--- config.mk ---
export PLATFORM = ihp-sg13g2
export DESIGN_NAME = hdb3_rx_ctrl
export DESIGN_NICKNAME = d
export VERILOG_FILES = /design/src/rtl/hdb3_rx_ctrl.sv
export SDC_FILE = /design/constraint.sdc
export NUM_CORES = 1
export LEC_CHECK = 0
export BUFFER_PORTS_ARGS = -buffer_cell sg13g2_buf_4
export CAP_MARGIN = 20
export CORE_MARGIN = 22
export CORE_UTILIZATION = 59
export CTS_CLUSTER_SIZE = 8
export DETAILED_ROUTE_END_ITERATION = 16
export GPL_TIMING_DRIVEN = 0
export HOLD_SLACK_MARGIN = 0.15
export PLACE_DENSITY = 0.84
export SYNTH_ARGS = -nofsm -noshare
export SYNTH_HDL_FRONTEND = slang
export SYNTH_SLANG_ARGS = --single-unit
export TNS_END_PERCENT = 50
--- constraint.sdc ---
create_clock -name i_clk -period 1.6 [get_ports i_clk]
set_input_delay 0.16 -clock i_clk [delete_from_list [all_inputs] [get_ports i_clk]]
set_output_delay 0.16 -clock i_clk [all_outputs]
set_load 0.05 [all_outputs]
--- src/rtl/hdb3_rx_ctrl.sv ---
// Receive-side HDB3 line controller: sanitises symbols, checks coding rules,
// runs the LOS/ACQ/LOCK machine, flushes the decoder and times its valid strobe.
module hdb3_rx_ctrl #(
  parameter int LOS_ZEROS = 32,
  parameter int ACQ_MARKS = 16,
  parameter int ERR_WIN   = 256,
  parameter int ERR_MAX   = 8,
  parameter int CNT_W     = 16
) (
  input  logic             i_clk,
  input  logic             i_rst_n,
  input  logic [1:0]       i_hdb3_code,
  input  logic             i_cnt_clr,
  output logic [1:0]       o_hdb3_code,
  output logic             o_dec_rst_n,
  output logic             o_data_valid,
  output logic             o_los,
  output logic             o_lock,
  output logic             o_cv_pulse,
  output logic [CNT_W-1:0] o_cv_count
);

  localparam int ZR_W = $clog2(LOS_ZEROS + 1);
  localparam int MC_W = $clog2(ACQ_MARKS + 1);
  localparam int WC_W = $clog2(ERR_WIN);
  localparam int EC_W = $clog2(ERR_MAX + 1);

  localparam logic [1:0] ST_LOS  = 2'd0;
  localparam logic [1:0] ST_ACQ  = 2'd1;
  localparam logic [1:0] ST_LOCK = 2'd2;

  localparam logic [ZR_W-1:0]  ZR_SAT   = ZR_W'(LOS_ZEROS);
  localparam logic [ZR_W-1:0]  ZR_CV    = ZR_W'(4);
  localparam logic [MC_W-1:0]  MC_LAST  = MC_W'(ACQ_MARKS - 1);
  localparam logic [MC_W-1:0]  MC_ONE   = MC_W'(1);
  localparam logic [WC_W-1:0]  WC_LAST  = WC_W'(ERR_WIN - 1);
  localparam logic [EC_W-1:0]  EC_MAX   = EC_W'(ERR_MAX);
  localparam logic [CNT_W-1:0] CNT_SAT  = '1;
  localparam logic [CNT_W-1:0] CNT_ONE  = CNT_W'(1);

  logic [1:0]       state, state_nxt;
  logic [ZR_W-1:0]  zero_run, zero_run_nxt;
  logic [MC_W-1:0]  mark_cnt, mark_cnt_nxt;
  logic [WC_W-1:0]  win_cnt, win_cnt_nxt;
  logic [EC_W-1:0]  win_cv, win_cv_nxt, win_cv_base;
  logic             last_mark_pol, last_mark_nxt;
  logic             last_v_pol, last_v_nxt;
  logic             dec_rst_nxt;
  logic [4:0]       dv_sr;

  logic is_mark, illegal, mark_pol, is_v, run_cv, run_lost, cv;

  always_comb begin
    is_mark      = i_hdb3_code[1] ^ i_hdb3_code[0];
    illegal      = &i_hdb3_code;
    mark_pol     = i_hdb3_code[1];
    is_v         = is_mark && (mark_pol == last_mark_pol);
    zero_run_nxt = is_mark ? '0 : ((zero_run == ZR_SAT) ? zero_run : zero_run + 1'b1);
    // the run is flagged on the step into 4 only, so long runs count once
    run_cv       = !is_mark && (zero_run_nxt == ZR_CV) && (zero_run != ZR_CV);
    run_lost     = (zero_run_nxt == ZR_SAT);
    cv           = (state != ST_LOS) &&
                   (illegal || run_cv || (is_v && (mark_pol == last_v_pol)));
  end

  always_comb begin
    state_nxt     = state;
    mark_cnt_nxt  = mark_cnt;
    win_cnt_nxt   = win_cnt;
    win_cv_nxt    = win_cv;
    dec_rst_nxt   = 1'b1;
    last_mark_nxt = is_mark ? mark_pol : last_mark_pol;
    last_v_nxt    = is_v ? mark_pol : last_v_pol;
    win_cv_base   = (win_cnt == WC_LAST) ? '0 : win_cv;
    case (state)
      ST_LOS: begin
        if (is_mark) begin
          state_nxt    = ST_ACQ;
          mark_cnt_nxt = MC_ONE;
          last_v_nxt   = ~mark_pol;
          dec_rst_nxt  = 1'b0;
        end
      end
      ST_ACQ: begin
        if (run_lost) begin
          state_nxt = ST_LOS;
        end else if (cv) begin
          mark_cnt_nxt = '0;
        end else if (is_mark) begin
          mark_cnt_nxt = mark_cnt + 1'b1;
          if (mark_cnt == MC_LAST) begin
            state_nxt   = ST_LOCK;
            win_cnt_nxt = '0;
            win_cv_nxt  = '0;
          end
        end
      end
      ST_LOCK: begin
        win_cnt_nxt = (win_cnt == WC_LAST) ? '0 : win_cnt + 1'b1;
        win_cv_nxt  = win_cv_base + {{(EC_W-1){1'b0}}, cv};
        if (run_lost) begin
          state_nxt = ST_LOS;
        end else if (win_cv_nxt == EC_MAX) begin
          state_nxt    = ST_ACQ;
          mark_cnt_nxt = '0;
        end
      end
      default: state_nxt = ST_LOS;
    endcase
  end

  always_ff @(posedge i_clk or negedge i_rst_n) begin
    if (!i_rst_n) begin
      state         <= ST_LOS;
      zero_run      <= '0;
      mark_cnt      <= '0;
      win_cnt       <= '0;
      win_cv        <= '0;
      last_mark_pol <= 1'b0;
      last_v_pol    <= 1'b0;
      o_hdb3_code   <= 2'b00;
      o_dec_rst_n   <= 1'b0;
      o_cv_pulse    <= 1'b0;
      o_cv_count    <= '0;
      dv_sr         <= '0;
    end else begin
      state         <= state_nxt;
      zero_run      <= zero_run_nxt;
      mark_cnt      <= mark_cnt_nxt;
      win_cnt       <= win_cnt_nxt;
      win_cv        <= win_cv_nxt;
      last_mark_pol <= last_mark_nxt;
      last_v_pol    <= last_v_nxt;
      o_hdb3_code   <= illegal ? 2'b00 : i_hdb3_code;
      o_dec_rst_n   <= dec_rst_nxt;
      o_cv_pulse    <= cv;
      if (i_cnt_clr)
        o_cv_count <= cv ? CNT_ONE : '0;
      else if (cv && (o_cv_count != CNT_SAT))
        o_cv_count <= o_cv_count + 1'b1;
      // the lock flop lines up with o_hdb3_code, so five more stages meet the decoder bit
      if (!dec_rst_nxt || !o_dec_rst_n)
        dv_sr <= '0;
      else
        dv_sr <= {dv_sr[3:0], (state == ST_LOCK)};
    end
  end

  assign o_los        = (state == ST_LOS);
  assign o_lock       = (state == ST_LOCK);
  assign o_data_valid = dv_sr[4];

endmodule

==> results.yml, run 1 <==
route:
  drt_pass1_iterations: 4
  antenna_violating_nets_post_route: 0
  drt_wl_total_um: 8858
  drc: 0
  via_count_of_the_routed_design: 2382
  dr.first_iter.drc_count: 131
  via_per_inst: 6.490
  wl_per_cell_um: 24.14
clocking:
  clkSinkCount: 52
  numCtsBuffers: 9
  htree_num_levels: 3
  root_buffer: "buf_4"
  cts_max_path_buffers: 2
  clk_pin_slew_worst_paths_ns: 0.05
  tritoncts_clock_tree: "built"
  clkLatencyLatePin_ns: 0.23
worst_setup_path:
  slowest_delay_ns: 0.23
  cp_data_arrival_time_ns: 1.57
  critical_path_cell_by_cell: "or3_1 > or3_1 > nand3_1 > buf_2 > buf_2 > buf_2 > nand4_1 > xor2_1 > nor2_1"
  critical_path.startpoint_type: "register"
  worst_ep_required_time_ns: 1.70
  critical_path.n_buffers_inverters: 3
  worst_path_dominant_cell_family: "simple AND/OR/NAND/NOR gates"
  timing.critical_path.slowest_stage_cell: "dfrbpq_1"
  crit_fanout: 8
  crit_top_cell: "buf_2"
  endpoint_kind: "register"
  timing.setup.critical_path_class: "register to register"
  ff2ff_setup_slack_ns: 0.14
cells_and_area:
  finalNonFillerCells: 367
  filler_cell_count: 395
  layout_commonest_cell: "dfrbpq_1"
  drive_above_1_share_pct: 14.17
  final_antenna_diode_count: 0
  areaGrowthSynthToFinish_pct: 13.94
  final_design_area_no_fill_sq_mm: 0.005724
  mostFrequentLayoutCells: "dfrbpq_1, nor2_1, buf_4, nand3_1, o21ai_1"
  nets: 370
  seq_area_sq_mm: 0.002547
  multi_input_comb_area_sq_mm: 0.002281
place:
  dpl-instance-area_sq_mm: 0.005525
  numPortBuffers: 25
  numPlacedInstances: 351
  globalplace.congestion: 0.4924
  place.detailed.hpwl_um: 6792
  dpl_worst_slack_ns: -0.07932
sta:
  final.setup.worst_slack_ns: 0.1374
  hold_violations: 0
  final.min_clock_period_ns: 1.463
  setup-violations-final: 0
  timing.final.crit_share_pct: 91.41
  slew_headroom_pct: 85.92
  max_slew.worst_pin.slew_ns: 0.3530
  tns_ns: 0
  worst_clock_skew_ns: 0.005282
  fmax_mhz: 683.7
  setup_repair_after_global_routing_missed_its_margin: "no"
  drv_fanout: 0
  finalMaxSlewViolations: 0
die:
  die_width_um: 136.3
  fp.dieH_um: 136.3
  area_of_the_core_sq_mm: 0.008361
  initial_utilization_pct: 60.09
  well_tap_count: 0
  pin_count: 28
  row_count: 24
  fp.dieArea_sq_mm: 0.01857
yosys:
  netlist_area_sq_mm: 0.005024
  netlist_instances: 307
  postSynthRegisterBits: 52
  syn_nets: 312
  ys_types: 34
  synth.avg_cell_area_sq_um: 16.37
  postSynth.topFlopCell: "dfrbpq_1"
  seq_area_frac_synth_pct: 50.70
  yosys_warnings: 1
power:
  p_comb_share_pct: 17.3
  peakVddDrop_v: 0.004339
  p_per_area_mw_per_mm2: 555.4
  total_switching_power_mw: 0.7418
  internal-power_mw: 2.437
  power.share.sequential_pct: 67.1
  pwr-share-clk_pct: 15.6
  power.total_mw: 3.179
  power.leakage_nw: 197.7
  switching_share_pct: 23.33
status:
  status: "completed"
global_route:
  largest_net_degree_at_the_start_of_global_routing: 9
  overflow: 0
  antenna_found_initial: 0
  via_count_of_the_first_global_routing_pass: 2363
  wire_length_of_the_first_global_routing_pass_um: 14680
  globalRouteTotalUtil_pct: 7.136
hold_path:
  worst_hold_path_type: "input port to register"
job:
  drv_cap: 0
synthesized netlist by cell type (2+ instances only):
library cell / count / area [sq um]
and3_1: 6 / 76.20
nor2b_1: 5 / 45.36
or2_2: 3 / 32.66
or3_1: 2 / 25.40
inv_1: 12 / 65.32
a21o_1: 5 / 63.50
nand3_1: 24 / 217.7
nor2_1: 37 / 268.5
xnor2_1: 3 / 43.55
a22oi_1: 2 / 21.70
a21oi_1: 23 / 208.7
xor2_1: 15 / 217.7
or2_1: 3 / 27.22
buf_8: 3 / 70.76
and2_1: 19 / 172.4
and4_1: 6 / 87.09
nand4_1: 15 / 163.3
nand2_1: 20 / 145.2
dfrbpq_1: 52 / 2547
o21ai_1: 24 / 217.7
nand2b_1: 5 / 45.36
nand3b_1: 3 / 38.10
buf_1: 5 / 36.29
nor3_1: 5 / 45.36
stage by stage:
stage | hold slack [ns] | util (%)
6_report | 0.2374 | 68.47
2_1_floorplan | 0.2127 | -
4_1_cts | 0.2180 | 68.14
3_3_place_gp | 0.2478 | 64.43
3_5_place_dp | 0.2506 | 66.08
5_1_grt | 0.2200 | 68.47
cells by family (layout without fill, tap and decap cells):
family	count (synthesis)	in the layout	share of synthesized area [%]
buffers and inverters	22	82	3.900
XOR/XNOR	18	18	5.201
flip-flops	52	52	50.70
multiplexers	2	2	0.7584
AO/OA/AOI/OAI	57	57	11.05
AND/OR/NAND/NOR	156	156	28.39
power groups by stage:
| stage | Sequential (mW) | Combinational (mW) | Clock, mW |
|---|---|---|---|
| 2_1_floorplan | 2.17 | 0.323 | 0 |
| 3_3_place_gp | 2.15 | 0.493 | 0 |
| 3_5_place_dp | 2.16 | 0.536 | 0 |
| 4_1_cts | 2.13 | 0.543 | 0.513 |
| 5_1_grt | 2.15 | 0.606 | 0.564 |
| 6_report | 2.13 | 0.549 | 0.495 |
layer usage:
metal   part of all wire, %  up-vias  routed length, um  track usage [%]
Metal1                    -     1227                  -                -
Metal2                   52     1091               4627            18.79
Metal3                   44       64               3881            10.75
Metal4                  3.9        0                348          0.05234
Metal5                    0        -                  0                0
tightest hold or removal path, delay by kind of cell:
family	cells	cell delay (ns)
buf+inv	2	0.20
simple gates	1	0.08
worst paths after layout:
path / start / end / cells past startpoint
worst max-delay path: zero_run[2] / o_cv_count[8] / 9
worst min-delay path: i_hdb3_code[1] / o_hdb3_code[0] / 3
worst max register to register: zero_run[2] / o_cv_count[8] / 9
worst min register to register: dv_sr[2] / dv_sr[3] / 1
max in group asynchronous: i_rst_n / zero_run[1] / 4
min in group asynchronous: i_rst_n / win_cv[0] / 2
cell type report:
| type | instances | share of cell area, % |
|---|---|---|
| Clock inverter | 4 | 0.3803 |
| Sequential cell | 52 | 44.50 |
| Buffer | 10 | 2.282 |
| Timing Repair Buffer | 47 | 9.572 |
| Inverter | 12 | 1.141 |
| Multi-Input combinational cell | 233 | 39.84 |
| Clock buffer | 9 | 2.282 |
registers in the layout, summed over array words and instances (netlist names), 2 cells and up:
register     flops
o_hdb3_code      2
zero_run         6
win_cnt          8
dv_sr            5
state            2
o_cv_count      16
mark_cnt         5
win_cv           4
repair_timing:
action	in CTS	in global routing
resized for setup	2	4
setup buffers	0	2
setup endpoints to repair	7	14
hold endpoints to repair	5	0
hold buffers	1	0
Note: power is estimated with default switching activity, not from simulation.
==> run 2: changes to the inputs <==
--- a/config.mk
+++ b/config.mk
@@ -14,6 +14,7 @@
 export GPL_TIMING_DRIVEN = 0
 export HOLD_SLACK_MARGIN = 0.15
 export PLACE_DENSITY = 0.84
+export RECOVER_POWER = 50
 export SYNTH_ARGS = -nofsm -noshare
 export SYNTH_HDL_FRONTEND = slang
 export SYNTH_SLANG_ARGS = --single-unit
==> run 2 against run 1 <==
Global-route usage stayed put; cell area is 2.2% lower; routed wire length is 0.38% higher; largest cell class unchanged; core utilization shrank 1.5 points; combinational power is 3% lower; critical path type unchanged.
==> results.yml, run 2 (synthesis gave the netlist of run 1 again) <==
status:
  status: "completed"
worst_setup_path:
  critical_path_cell_count: 9
  worst_path_dominant_cell_family: "simple AND/OR/NAND/NOR gates"
  endpoint_kind: "register"
  critical_path.n_buffers_inverters: 3
  cp-startpoint: "zero_run[2]"
  timing.critical_path.slowest_stage_cell: "dfrbpq_1"
  crit_fanout: 8
  critical_path.endpoint: "o_cv_count[8]"
  critical_path.startpoint_type: "register"
  reg2reg_to: "o_cv_count[8]"
  critical_path_cell_by_cell: "or3_1 > or3_1 > nand3_1 > buf_2 > buf_2 > buf_2 > nand4_1 > xor2_1 > nor2_1"
  slowest_delay_ns: 0.23
  ff2ff_setup_slack_ns: 0.14
  cp_data_arrival_time_ns: 1.57
  worst_ep_required_time_ns: 1.71
  timing.setup.critical_path_class: "register to register"
  worst_reg2reg_path_startpoint: "zero_run[2]"
  crit_top_cell: "buf_2"
  depth_of_the_worst_register_to_register_path: 9
place:
  numPortBuffers: 25
  dpl-instance-area_sq_mm: 0.005525
  numPlacedInstances: 351
  globalplace.congestion: 0.4924
  place.detailed.hpwl_um: 6792
  dpl_worst_slack_ns: -0.07932
cells_and_area:
  final_design_area_no_fill_sq_mm: 0.005597
  biggestRegsByFlops: "o_cv_count: 16 flops, win_cnt: 8 flops, zero_run: 6 flops"
  drive_above_1_share_pct: 10.08
  filler_cell_count: 406
  largest_register_ffs: 16
  nets: 370
  seq_area_sq_mm: 0.002547
  final_antenna_diode_count: 0
  registers.top_by_ff_count: "o_cv_count"
  multi_input_comb_area_sq_mm: 0.002281
  finalNonFillerCells: 367
  mostFrequentLayoutCells: "dfrbpq_1, nor2_1, buf_1, nand3_1, o21ai_1"
  layout_commonest_cell: "dfrbpq_1"
  areaGrowthSynthToFinish_pct: 11.41
  final_core_util_pct: 66.95
sta:
  timing.final.crit_share_pct: 91.22
  final.setup.worst_slack_ns: 0.1404
  fin_worst_hold_slack_ns: 0.2617
  worst_clock_skew_ns: 0.005010
  setup-violations-final: 0
  setup_repair_after_global_routing_missed_its_margin: "no"
  finalMaxSlewViolations: 0
  slew_headroom_pct: 85.92
  hold_violations: 0
  fmax_mhz: 685.1
  drv_fanout: 0
  max_slew.worst_pin.slew_ns: 0.3531
  final.min_clock_period_ns: 1.460
route:
  drt_pass1_iterations: 4
  via_per_inst: 6.520
  drc: 0
  antenna_violating_nets_post_route: 0
  via_count_of_the_routed_design: 2393
  wl_per_cell_um: 24.23
  dr.first_iter.drc_count: 136
  drt_wl_total_um: 8892
power:
  p_per_area_mw_per_mm2: 565.1
  power.leakage_nw: 201.6
  power.share.sequential_pct: 67.5
  p_comb_share_pct: 16.8
  peakVddDrop_v: 0.005024
  switching_share_pct: 23.54
  pwr-share-clk_pct: 15.7
  internal-power_mw: 2.419
  total_switching_power_mw: 0.7445
job:
  drv_cap: 0
clocking:
  cts_max_path_buffers: 2
  clkLatencyLatePin_ns: 0.23
  htree_num_levels: 3
  clkSinkCount: 52
  root_buffer: "buf_4"
  clk_pin_slew_worst_paths_ns: 0.05
  numCtsBuffers: 9
  tritoncts_clock_tree: "built"
global_route:
  via_count_of_the_first_global_routing_pass: 2363
  antenna_found_initial: 0
  largest_net_degree_at_the_start_of_global_routing: 9
  overflow: 0
  globalRouteTotalUtil_pct: 7.136
  wire_length_of_the_first_global_routing_pass_um: 14680
die:
  row_count: 24
  initial_utilization_pct: 60.09
  well_tap_count: 0
  fp.dieH_um: 136.3
  fp.dieArea_sq_mm: 0.01857
  die_width_um: 136.3
  pin_count: 28
  area_of_the_core_sq_mm: 0.008361
hold_path:
  worst_hold_path_type: "input port to register"
-- run 2: cell types whose count changed in the layout (fill, tap and decap cells not counted) --
cell   change
buf_4     -13
buf_8      -2
buf_1     +15
-- run 2: worst min path at each step --
| stage | cells after the start | slack [ns] | startpoint | end |
|---|---|---|---|---|
| 6_report | 3 | 0.26 | i_hdb3_code[1] | o_hdb3_code[0] |
| 4_1_cts | 3 | 0.22 | i_hdb3_code[1] | o_hdb3_code[0] |
| 3_5_place_dp | 1 | 0.25 | dv_sr[2] | dv_sr[3] |
| 3_3_place_gp | 1 | 0.25 | dv_sr[2] | dv_sr[3] |
| 5_1_grt | 3 | 0.26 | i_hdb3_code[1] | o_hdb3_code[0] |
| 2_1_floorplan | 1 | 0.21 | i_cnt_clr | o_cv_count[15] |
-- run 2: area by class of cell --
type,count,area share (%)
sequential,52,45.51
multi-input combinational,233,40.75
timing repair buffer,47,8.104
clock buffer,9,2.334
buffer,10,1.750
inverter,12,1.167
clock inverter,4,0.3890
-- run 2: repair_timing --
item	4_1_cts	5_1_grt
setup endpoints to repair	7	14
resized for setup	2	4
setup buffers	0	2
hold buffers	1	0
endpoints found under the hold margin	5	0
-- run 2: through the flow --
stage / power, mW / setup TNS, ns
floorplan: 2.497 / 0
global placement: 2.642 / 0
detailed placement: 2.694 / -0.4505
CTS: 3.188 / 0
global route: 3.301 / 0
finish: 3.163 / 0
-- run 2: worst reg2reg max path, stage delays in order, from the launching register on --
cell and delay (ns):
dfrbpq_1 0.23, or3_1 0.18, or3_1 0.16, nand3_1 0.08, buf_2 0.11, buf_2 0.09, buf_2 0.14, nand4_1 0.15
xor2_1 0.13, nor2_1 0.07
-- run 2: power by group through the flow --
stage	Sequential [mW]	Clock [mW]	Combinational (mW)
finish	2.13	0.497	0.532
global route	2.15	0.564	0.587
CTS	2.13	0.513	0.543
detailed placement	2.16	0	0.536
global placement	2.15	0	0.493
floorplan	2.17	0	0.323
-- run 2: per-layer routing --
metal	up-vias	share of wire [%]	routed length, um	GRT usage [%]
Metal1	1225	-	-	-
Metal2	1103	52	4655	18.79
Metal4	0	4.1	364	0.05234
Metal3	65	44	3872	10.75
Metal5	-	0	0	0
==> run 3: changes to the inputs <==
--- a/config.mk
+++ b/config.mk
@@ -7,13 +7,14 @@
 export LEC_CHECK = 0
 export BUFFER_PORTS_ARGS = -buffer_cell sg13g2_buf_4
 export CAP_MARGIN = 20
+export CORE_ASPECT_RATIO = 1.2
 export CORE_MARGIN = 22
-export CORE_UTILIZATION = 59
+export CORE_UTILIZATION = 50
 export CTS_CLUSTER_SIZE = 8
 export DETAILED_ROUTE_END_ITERATION = 16
 export GPL_TIMING_DRIVEN = 0
 export HOLD_SLACK_MARGIN = 0.15
-export PLACE_DENSITY = 0.84
+export PLACE_DENSITY = 0.73
 export RECOVER_POWER = 50
 export SYNTH_ARGS = -nofsm -noshare
 export SYNTH_HDL_FRONTEND = slang
==> run 3 against run 2 <==
Register-to-register slack got worse by 0.02 ns; final cell count unchanged; clock-buffer cell count unchanged; first-iteration DRC count grew 2.9%; maximum frequency is 1.0% lower; sequential power hardly changed; clock power grew 1%; critical path depth up 1; sequential cell count did not move; core utilization is 8.9 points lower; combinational power fell by 2%; critical endpoint unchanged.
==> results.yml, run 3 (synthesis gave the netlist of run 1 again) <==
status:
  status: "completed"
global_route:
  via_count_of_the_first_global_routing_pass: 2252
  wire_length_of_the_first_global_routing_pass_um: 13870
  globalRouteTotalUtil_pct: 5.947
  largest_net_degree_at_the_start_of_global_routing: 9
  overflow: 0
  antenna_found_initial: 0
cells_and_area:
  largest_register_ffs: 16
  finalNonFillerCells: 367
  multi_input_comb_area_sq_mm: 0.002281
  areaGrowthSynthToFinish_pct: 11.48
  biggestRegsByFlops: "o_cv_count: 16 flops, win_cnt: 8 flops, zero_run: 6 flops"
  registers.top_by_ff_count: "o_cv_count"
  nets: 370
  layout_commonest_cell: "dfrbpq_1"
  final_antenna_diode_count: 0
  drive_above_1_share_pct: 9.537
  mostFrequentLayoutCells: "dfrbpq_1, nor2_1, buf_1, nand3_1, o21ai_1"
  seq_area_sq_mm: 0.002547
  final_design_area_no_fill_sq_mm: 0.005601
  filler_cell_count: 531
clocking:
  root_buffer: "buf_4"
  cts_max_path_buffers: 2
  clk_pin_slew_worst_paths_ns: 0.05
  clkLatencyLatePin_ns: 0.24
  clkSinkCount: 52
  numCtsBuffers: 9
  htree_num_levels: 3
  tritoncts_clock_tree: "built"
route:
  dr.first_iter.drc_count: 140
  via_count_of_the_routed_design: 2356
  antenna_violating_nets_post_route: 0
  drt_pass1_iterations: 5
  drt_wl_total_um: 8719
  drc: 0
  wl_per_cell_um: 23.76
  via_per_inst: 6.420
power:
  p_per_area_mw_per_mm2: 564.1
  peakVddDrop_v: 0.004722
  power.leakage_nw: 279.9
worst_setup_path:
  cp_data_arrival_time_ns: 1.59
  slowest_delay_ns: 0.18
  timing.setup.critical_path_class: "register to register"
  crit_top_cell: "buf_2"
  endpoint_kind: "register"
  crit_fanout: 8
  cp-startpoint: "state[1]"
  critical_path_cell_by_cell: "buf_4 > buf_2 > or2_2 > buf_1 > buf_2 > buf_1 > buf_2 > nand4_1 > xor2_1 > nor2_1"
  reg2reg_to: "o_cv_count[8]"
  worst_reg2reg_path_startpoint: "state[1]"
  worst_ep_required_time_ns: 1.72
  ff2ff_setup_slack_ns: 0.13
  critical_path.startpoint_type: "register"
  timing.critical_path.slowest_stage_cell: "dfrbpq_1"
  depth_of_the_worst_register_to_register_path: 10
sta:
  hold_violations: 0
  slew_headroom_pct: 85.89
  final.min_clock_period_ns: 1.475
  finalMaxSlewViolations: 0
  max_slew.worst_pin.slew_ns: 0.3539
  final.setup.worst_slack_ns: 0.1253
  worst_clock_skew_ns: 0.006210
  setup-violations-final: 0
  drv_fanout: 0
  tns_ns: 0
  timing.final.crit_share_pct: 92.17
  setup_repair_after_global_routing_missed_its_margin: "no"
  fmax_mhz: 678.1
hold_path:
  min_to: "o_hdb3_code[0]"
  worst_hold_path_type: "input port to register"
  worst_hold_startpoint: "i_hdb3_code[1]"
  whs_path_depth: 3
die:
  well_tap_count: 0
  initial_utilization_pct: 52.05
  fp.dieH_um: 153.8
  area_of_the_core_sq_mm: 0.009653
  pin_count: 28
  die_width_um: 135.5
  row_count: 28
  fp.dieArea_sq_mm: 0.02084
place:
  dpl_worst_slack_ns: -0.07478
  globalplace.congestion: 0.5012
  dpl-instance-area_sq_mm: 0.005532
  place.detailed.hpwl_um: 6659
  numPortBuffers: 25
  numPlacedInstances: 352
job:
  drv_cap: 0
run 3: changes by cell type in the layout (fill, tap and decap cells not counted):
cell / previous run / this run
buf_1: 35 / 36
buf_2: 6 / 4
dlygate4sd2_1: 0 / 1
run 3: worst max-delay path by stage:
stage	endpoint	slack, ns	depth (start not counted)
after CTS	o_cv_count[8]	0.04	10
final	o_cv_count[8]	0.13	10
after floorplan	o_cv_count[12]	0.28	6
after global placement	win_cv[0]	0.26	6
after global routing	o_cv_count[0]	0.003	9
after detailed placement	o_cv_count[8]	-0.07	10
run 3: power breakdown:
| part | total, mW | internal (mW) | switching, mW |
|---|---|---|---|
| Combinational | 0.524 | 0.203 | 0.321 |
| Clock | 0.502 | 0.215 | 0.287 |
| Sequential | 2.13 | 1.99 | 0.140 |
| Total | 3.16 | 2.41 | 0.747 |
run 3: critical path, delay by kind of cell (launching register included):
kind	cells	cell delay, ns
and+or+nand+nor	3	0.30
DFF	1	0.18
xor gates and xnor gates	1	0.13
buffers and inverters	6	0.75
run 3: what timing repair did:
action | in CTS | in global routing
endpoints found under the hold margin | 5 | 0
endpoints found under the setup margin | 7 | 13
setup buffers | 0 | 1
gates resized for setup | 2 | 1
hold buffers | 1 | 0
run 3: through the flow:
stage	power, mW	util [%]	hold slack, ns
3_3_place_gp	2.647	55.81	0.2460
3_5_place_dp	2.696	57.31	0.2520
4_1_cts	3.188	59.10	0.2120
5_1_grt	3.279	58.03	0.2736
6_report	3.160	58.03	0.2469
2_1_floorplan	2.497	-	0.2127
run 3: cell type report:
cell class	count	share of cell area [%]
flip-flops and latches	52	45.48
multi-input cells	233	40.72
repair buffers	47	8.163
clock buffers	9	2.332
plain buffers	10	1.749
inverters	12	1.166
clock inverters	4	0.3887
run 3: per-layer routing:
| layer | wire length [um] | track usage (%) |
|---|---|---|
| Metal3 | 3644 | 8.497 |
| Metal2 | 4696 | 16.15 |
| Metal5 | 0 | 0 |
| Metal4 | 378 | 0 |
